$ cat src/rtl/fetch_pkg.sv
// Shared types and constants for the instruction fetch sequencer.
package fetch_pkg;

  typedef enum logic [1:0] {
    StIdle,
    StRun,
    StHalt,
    StFault
  } fetch_state_e;

  // Sentinel instruction that ends execution.
  localparam logic [31:0] HALT_WORD_DEFAULT = 32'hFFFF_FFFF;
  // addi x0, x0, 0
  localparam logic [31:0] NOP_INSTR         = 32'h0000_0013;
  localparam logic [31:0] RESET_PC_DEFAULT  = 32'h0000_0000;

endpackage

$ cat src/rtl/fetch_pc_gen.sv
// Next-PC selection and fetch address legality check.
module fetch_pc_gen
  import fetch_pkg::*;
#(
  parameter int unsigned DEPTH = 32
) (
  input  logic [31:0] pc,
  input  logic        redirect,
  input  logic [31:0] redirect_pc,
  output logic [31:0] next_pc,
  output logic        fault_req
);

  logic [31:0] check_addr;

  // Redirect target replaces the sequential pc+4; the address being committed is range-checked.
  always_comb begin
    next_pc    = redirect ? redirect_pc : (pc + 32'd4);
    check_addr = redirect ? redirect_pc : pc;
    // A sequential pc is always aligned, so the alignment test only matters for redirects.
    fault_req  = (check_addr[1:0] != 2'b00) || ((check_addr >> 2) >= DEPTH);
  end

endmodule

$ cat src/rtl/fetch_sequencer.sv
// Fetch controller: owns the PC, addresses instruction memory and registers the instruction.
module fetch_sequencer
  import fetch_pkg::*;
#(
  parameter int unsigned DEPTH     = 32,
  parameter logic [31:0] RESET_PC  = RESET_PC_DEFAULT,
  parameter logic [31:0] HALT_WORD = HALT_WORD_DEFAULT
) (
  input  logic        clk,
  input  logic        rst_n,
  input  logic        start,
  input  logic        stall,
  input  logic        redirect,
  input  logic [31:0] redirect_pc,
  output logic [31:0] imem_addr,
  input  logic [31:0] imem_instr,
  output logic [31:0] instr,
  output logic [31:0] instr_pc,
  output logic        instr_valid,
  output logic        halted,
  output logic        fault,
  output logic [31:0] instr_count
);

  fetch_state_e state_q;
  logic [31:0]  pc_q;
  logic [31:0]  instr_q;
  logic [31:0]  instr_pc_q;
  logic         instr_valid_q;
  logic         halted_q;
  logic         fault_q;
  logic [31:0]  count_q;

  logic [31:0]  next_pc;
  logic         fault_req;

  fetch_pc_gen #(
    .DEPTH (DEPTH)
  ) u_pc_gen (
    .pc          (pc_q),
    .redirect    (redirect),
    .redirect_pc (redirect_pc),
    .next_pc     (next_pc),
    .fault_req   (fault_req)
  );

  // Word index presented to memory straight from the pc register.
  always_comb begin
    imem_addr = pc_q >> 2;
  end

  // Fetch FSM with all outputs registered; redirect > stall > run-off > halt > fetch.
  always_ff @(posedge clk or negedge rst_n) begin
    if (!rst_n) begin
      state_q       <= StIdle;
      pc_q          <= RESET_PC;
      instr_q       <= NOP_INSTR;
      instr_pc_q    <= 32'h0;
      instr_valid_q <= 1'b0;
      halted_q      <= 1'b0;
      fault_q       <= 1'b0;
      count_q       <= 32'h0;
    end else begin
      unique case (state_q)
        StIdle: begin
          if (start) begin
            state_q <= StRun;
          end
        end
        StRun: begin
          if (redirect) begin
            // Offending target is kept in pc on a fault so it stays observable.
            pc_q          <= next_pc;
            instr_valid_q <= 1'b0;
            if (fault_req) begin
              state_q  <= StFault;
              halted_q <= 1'b1;
              fault_q  <= 1'b1;
            end
          end else if (stall) begin
            // Downstream not ready: everything holds.
          end else if (fault_req) begin
            state_q       <= StFault;
            halted_q      <= 1'b1;
            fault_q       <= 1'b1;
            instr_valid_q <= 1'b0;
          end else if (imem_instr == HALT_WORD) begin
            // Sentinel is neither delivered nor counted; pc stays on it.
            state_q       <= StHalt;
            halted_q      <= 1'b1;
            instr_valid_q <= 1'b0;
          end else begin
            instr_q       <= imem_instr;
            instr_pc_q    <= pc_q;
            instr_valid_q <= 1'b1;
            pc_q          <= next_pc;
            if (count_q != 32'hFFFF_FFFF) begin
              count_q <= count_q + 32'd1;
            end
          end
        end
        StHalt, StFault: begin
          // Terminal until reset.
        end
        default: begin
          state_q <= StIdle;
        end
      endcase
    end
  end

  assign instr       = instr_q;
  assign instr_pc    = instr_pc_q;
  assign instr_valid = instr_valid_q;
  assign halted      = halted_q;
  assign fault       = fault_q;
  assign instr_count = count_q;

endmodule

$ cat config.mk
export PLATFORM = asap7
export DESIGN_NAME = fetch_sequencer
export DESIGN_NICKNAME = d
export VERILOG_FILES = /design/src/rtl/fetch_pkg.sv /design/src/rtl/fetch_pc_gen.sv /design/src/rtl/fetch_sequencer.sv
export SDC_FILE = /design/constraint.sdc
export NUM_CORES = 1
export LEC_CHECK = 0
export BUFFER_PORTS_ARGS = -buffer_cell BUFx2_ASAP7_75t_R
export CORE_MARGIN = 1.2
export CORE_UTILIZATION = 49
export CORNER = WC
export DETAILED_ROUTE_END_ITERATION = 7
export HOLD_SLACK_MARGIN = 2.0
export PLACE_DENSITY = 0.88
export SYNTH_ARGS = -nofsm -noshare
export SYNTH_HDL_FRONTEND = slang
export SYNTH_SLANG_ARGS = --single-unit
$ cat constraint.sdc
# times in ps, capacitances in fF
create_clock -name clk -period 542 [get_ports clk]
set_input_delay 54.2 -clock clk [delete_from_list [all_inputs] [get_ports clk]]
set_output_delay 54.2 -clock clk [all_outputs]
set_load 2 [all_outputs]
==> metrics.md <==
| Metric | Value |
|---|---|
| Outcome | `finished, violations left` |
| Failing checks | `setup timing` |
| Unrepaired setup endpoints after global routing | `true` |
| Post-DP HPWL | `1.784 mm` |
| Worst relative slew slack | `34.46%` |
| Fin. Hold Viols | `0` |
| Post-route insts no fill | `roughly 1300` |
| Top cell type's share of synthesized area | `a little over half` |
| Stages on worst setup path | `10` |
| First-pass GRT wire length | `between 3 and 4 mm` |
| Synth cell types | `35` |
| Worst-skew pair later-pin latency | `about 120 ps` |
| Switching share of power | `a little under a third` |
| Simple-Gate Fraction of Synth Area | `a little over a fifth` |
| Ratio of cells with drive above 1 in the final layout | `49.18%` |
| Core Region | `between 150 and 200 um^2` |
| Worst vdd ir | `between 0.002 and 0.0025 V` |
| Antenna viol nets, final | `0` |
| Die footprint | `around 270 um^2` |
| Pin count of the biggest net entering global routing | `just under 60` |
| Synth area leaders | `DFFASRHQNx1 (52%), INVx1 (6.2%), OA21x2 (5.3%)` |
| Cell Pwr Density | `~3000 mW/mm^2` |
| Worst R2R End | `instr_pc[6]` |
| P_int | `between 0.2 and 0.3 mW` |
| Crit path required time | `about 630 ps` |
| Fin Clk Skew | `9.035 ps` |
| Reg clk slew, reported paths | `around 24 ps` |
| Post-DR wirelength/cell | `between 2 and 2.5 um` |
| Filler cells | `810` |
| Cells after synthesis | `approximately 680` |
| Largest family of logic cells by synthesized area | `simple AND/OR/NAND/NOR gates` |
| Root cell of the clock tree | `BUFx4` |
| NetSw | `0.1285 mW` |
| Period utilisation layout | `105.3%` |
| Row count | `between 50 and 60` |
| Flop pwr share | `a little under two fifths` |
| Die X | `around 16 um` |
| Tmin final | `570.5 ps` |
| Clock power share | `a little over half` |
| Max-cap violations | `0` |
| Multi-input logic area | `36.76 um^2` |
| Slew @ Worst Pin | `roughly 210 ps` |
| Critical path class | `flop to flop` |
| Sequential cell area | `50.42 um^2` |
| Cell taking the most area after synthesis | `DFFASRHQNx1` |
| Final wirelength | `about 2.7 mm` |
| Via count | `between 8000 and 9000` |
| Adder-cell area share of the yosys netlist | `0%` |
| Setup WS post-layout | `-28.48 ps` |
| DRC viols | `0` |
| Post-Syn Area per Cell | `0.1414 um^2` |
| Flops & latches, synth | `133` |
| Comb pwr share | `under 10%` |
| Worst-path cell chain | `AND4x1, AND4x2, AOI22x1, OR4x1, BUFx3, OR3x2, BUFx6f, BUFx12f, NAND2x1, OA21x2` |
| Max Buffers Root-to-Sink | `2` |
| Pins Over Slew Limit | `0` |
| Starting Density | `~50%` |
| Leakage power | `1800 nW` |
| Hold WC Path Type | `input pin to asynchronous set/reset pin` |
| CP Max Fanout | `8` |
| Yosys synthesis warning count | `1` |
| Post-synthesis xor/xnor area fraction | `around 3.5%` |
| Max Clk Rate | `between 1.5 and 2 GHz` |
| CTS H-tree depth | `4` |
| Initial drt markers | `approximately 160` |
| CP top delay family | `simple AND/OR/NAND/NOR gates` |
| Crit path launch | `pc_q[10]` |
| Drt via density | `approximately 6.5` |
| Post-Syn Area | `a little under 100 um^2` |
| Global Route Usage Sum | `11.38%` |
| Seq/Total Area, Yosys | `a little over half` |
| Worst r2r path cells | `10` |
| Max stage delay on crit path | `91 ps` |
| Worst Setup EP | `instr_pc[6]` |
| P&R area growth vs syn | `46.03%` |
| Worst hold slack | `between 1 and 1.5 ps` |
| Critical path data arrival time | `between 600 and 700 ps` |
| Dpl cells | `around 1200` |
| PortBufs | `slightly below 200` |
| Share of async-settable or async-resettable flops after synthesis | `100.0%` |
| CP Buf/Inv Count | `3` |
| Slowest CP cell | `DFFASRHQNx1` |
| CTS tree | `done` |
| Compound-gate portion of the synthesized area | `12.07%` |
| Grt ovf | `0` |
| Gpl congestion | `0.6136` |
| Final setup viols | `73` |
| Number of CTS-inserted buffers | `17` |
| Reg2reg start | `pc_q[10]` |
| Drt pass-1 iters | `4` |
| Vias in the first global route | `approximately 7900` |
| Antenna Cells | `0` |
| Clock Sinks | `133` |
| CP Launch Type | `flop` |
| Core Util, Final | `73.35%` |
| Setup slack, reg-to-reg | `-28 ps` |
| # IOs | `200` |
| Crit path capture type | `flop` |
| DIE HEIGHT | `approximately 16 um` |
| Post-synth top flop | `DFFASRHQNx1` |
| # nets final | `~1300` |
[timing repair]
action / CTS / global route
pin swaps: 7 / 23
endpoints found under the setup margin: 74 / 88
resized for setup: 8 / 53
hold buffers: 98 / 0
gates cloned: 2 / 8
setup buffers: 6 / 12
endpoints found under the hold margin: 124 / 0
[worst min path at each step]
| stage | startpoint | end | slack (ps) | cells after the start |
|---|---|---|---|---|
| 2_1_floorplan | rst_n | instr[0] | 11 | 0 |
| 3_3_place_gp | halted | halted | 81 | 1 |
| 3_5_place_dp | halted | halted | 83 | 1 |
| 4_1_cts | redirect_pc[14] | pc_q[14] | 6 | 4 |
| 5_1_grt | redirect_pc[13] | pc_q[13] | 4 | 4 |
| 6_report | rst_n | instr[27] | 1 | 3 |
[power by group through the flow]
stage	sequential, mW	combinational [mW]	clock, mW
3_5_place_dp	0.163	0.0302	0
4_1_cts	0.160	0.0398	0.224
2_1_floorplan	0.163	0.0130	0
6_report	0.160	0.0415	0.225
3_3_place_gp	0.163	0.0301	0
5_1_grt	0.160	0.0435	0.233
[routing by layer]
metal / up-vias / global-route usage, % / routed length (um)
M5: 2 / 4.800 / 166
M6: 2 / 0 / 0
M3: 795 / 23.80 / 1383
M7: - / 0 / 3
M1: 3085 / - / -
M4: 167 / 3.766 / 349
M2: 4490 / 23.41 / 812
[kinds of logic (layout without fill, tap and decap cells)]
family / Yosys count / after routing
other: 2 / 135
xor gates and xnor gates: 21 / 21
DFF: 133 / 133
AOI/OAI and AO/OA: 108 / 108
buffers and inverters: 199 / 598
and+or+nand+nor: 221 / 223
[cells in the final DEF (no fill, tap or decap), types with 3 or more instances in the layout]
cell type / synthesis / layout
AO21x1: 24 / 24
NAND2x1: 50 / 41
BUFx3: 3 / 8
OR3x1: 28 / 27
BUFx12f: 0 / 6
AO32x1: 6 / 6
AND5x1: 3 / 3
AND2x2: 43 / 41
NAND2x2: 0 / 9
DFFASRHQNx1: 133 / 133
INVx6: 0 / 5
XNOR2x2: 19 / 19
BUFx2: 57 / 394
BUFx6f: 1 / 16
OAI21x1: 5 / 5
AND4x1: 18 / 17
OR4x2: 3 / 3
OA21x2: 50 / 50
BUFx10: 0 / 16
TIEHIx1: 1 / 133
OR5x1: 5 / 5
AND3x1: 11 / 11
NOR2x1: 17 / 15
OR2x2: 4 / 4
INVx4: 0 / 4
BUFx4: 0 / 3
INVx1: 138 / 138
OR4x1: 37 / 39
AOI21x1: 11 / 11
[worst reg2reg max path, delay by kind of cell, from the launching register on]
kind	cells	stage delay [ps]
compound gates	2	59
buf+inv	3	110
flops	1	91
simple gates	5	277
[Yosys cell counts, drive strengths merged (2+ instances only)]
library cell	number
INV	138
DFFASRHQN	133
OAI21	5
AND2	43
AOI21	11
NAND2	50
OR4	40
AOI22	2
AND3	11
OR5	5
AO221	2
BUF	61
AND5	3
OA22	2
OR2	5
XNOR2	21
OR3	28
AO21	24
AO32	6
OA21	50
AND4	18
NOR2	17
OAI22	2
[registers in the layout (all words and copies together), names as in the netlist]
register / cells
fault: 1
instr: 32
halted: 1
instr_valid: 1
state_q: 2
pc_q: 32
instr_count: 32
instr_pc: 32
[final cells by class]
cell class	instances	share of cell area [%]
sequential	133	35.69
multi-input combinational	352	26.02
timing repair buffer	428	23.90
inverter	138	4.273
tie	135	4.180
clock buffer	18	2.508
tap	102	2.105
clock inverter	14	1.321
[through the flow]
step / power (mW) / worst slack, ps / setup TNS (ps) / area, um^2
detailed placement: 0.1937 / -56.68 / -3246 / 123.7
floorplan: 0.1764 / -36.78 / -373.0 / 102.7
global route: 0.4357 / -37.17 / -1962 / 141.3
global placement: 0.1936 / -50.65 / -3064 / 123.7
CTS: 0.4237 / -14.81 / -384.2 / 137.2
finish: 0.4261 / -28.48 / -1300 / 141.3
(Power assumes the default switching activity.)
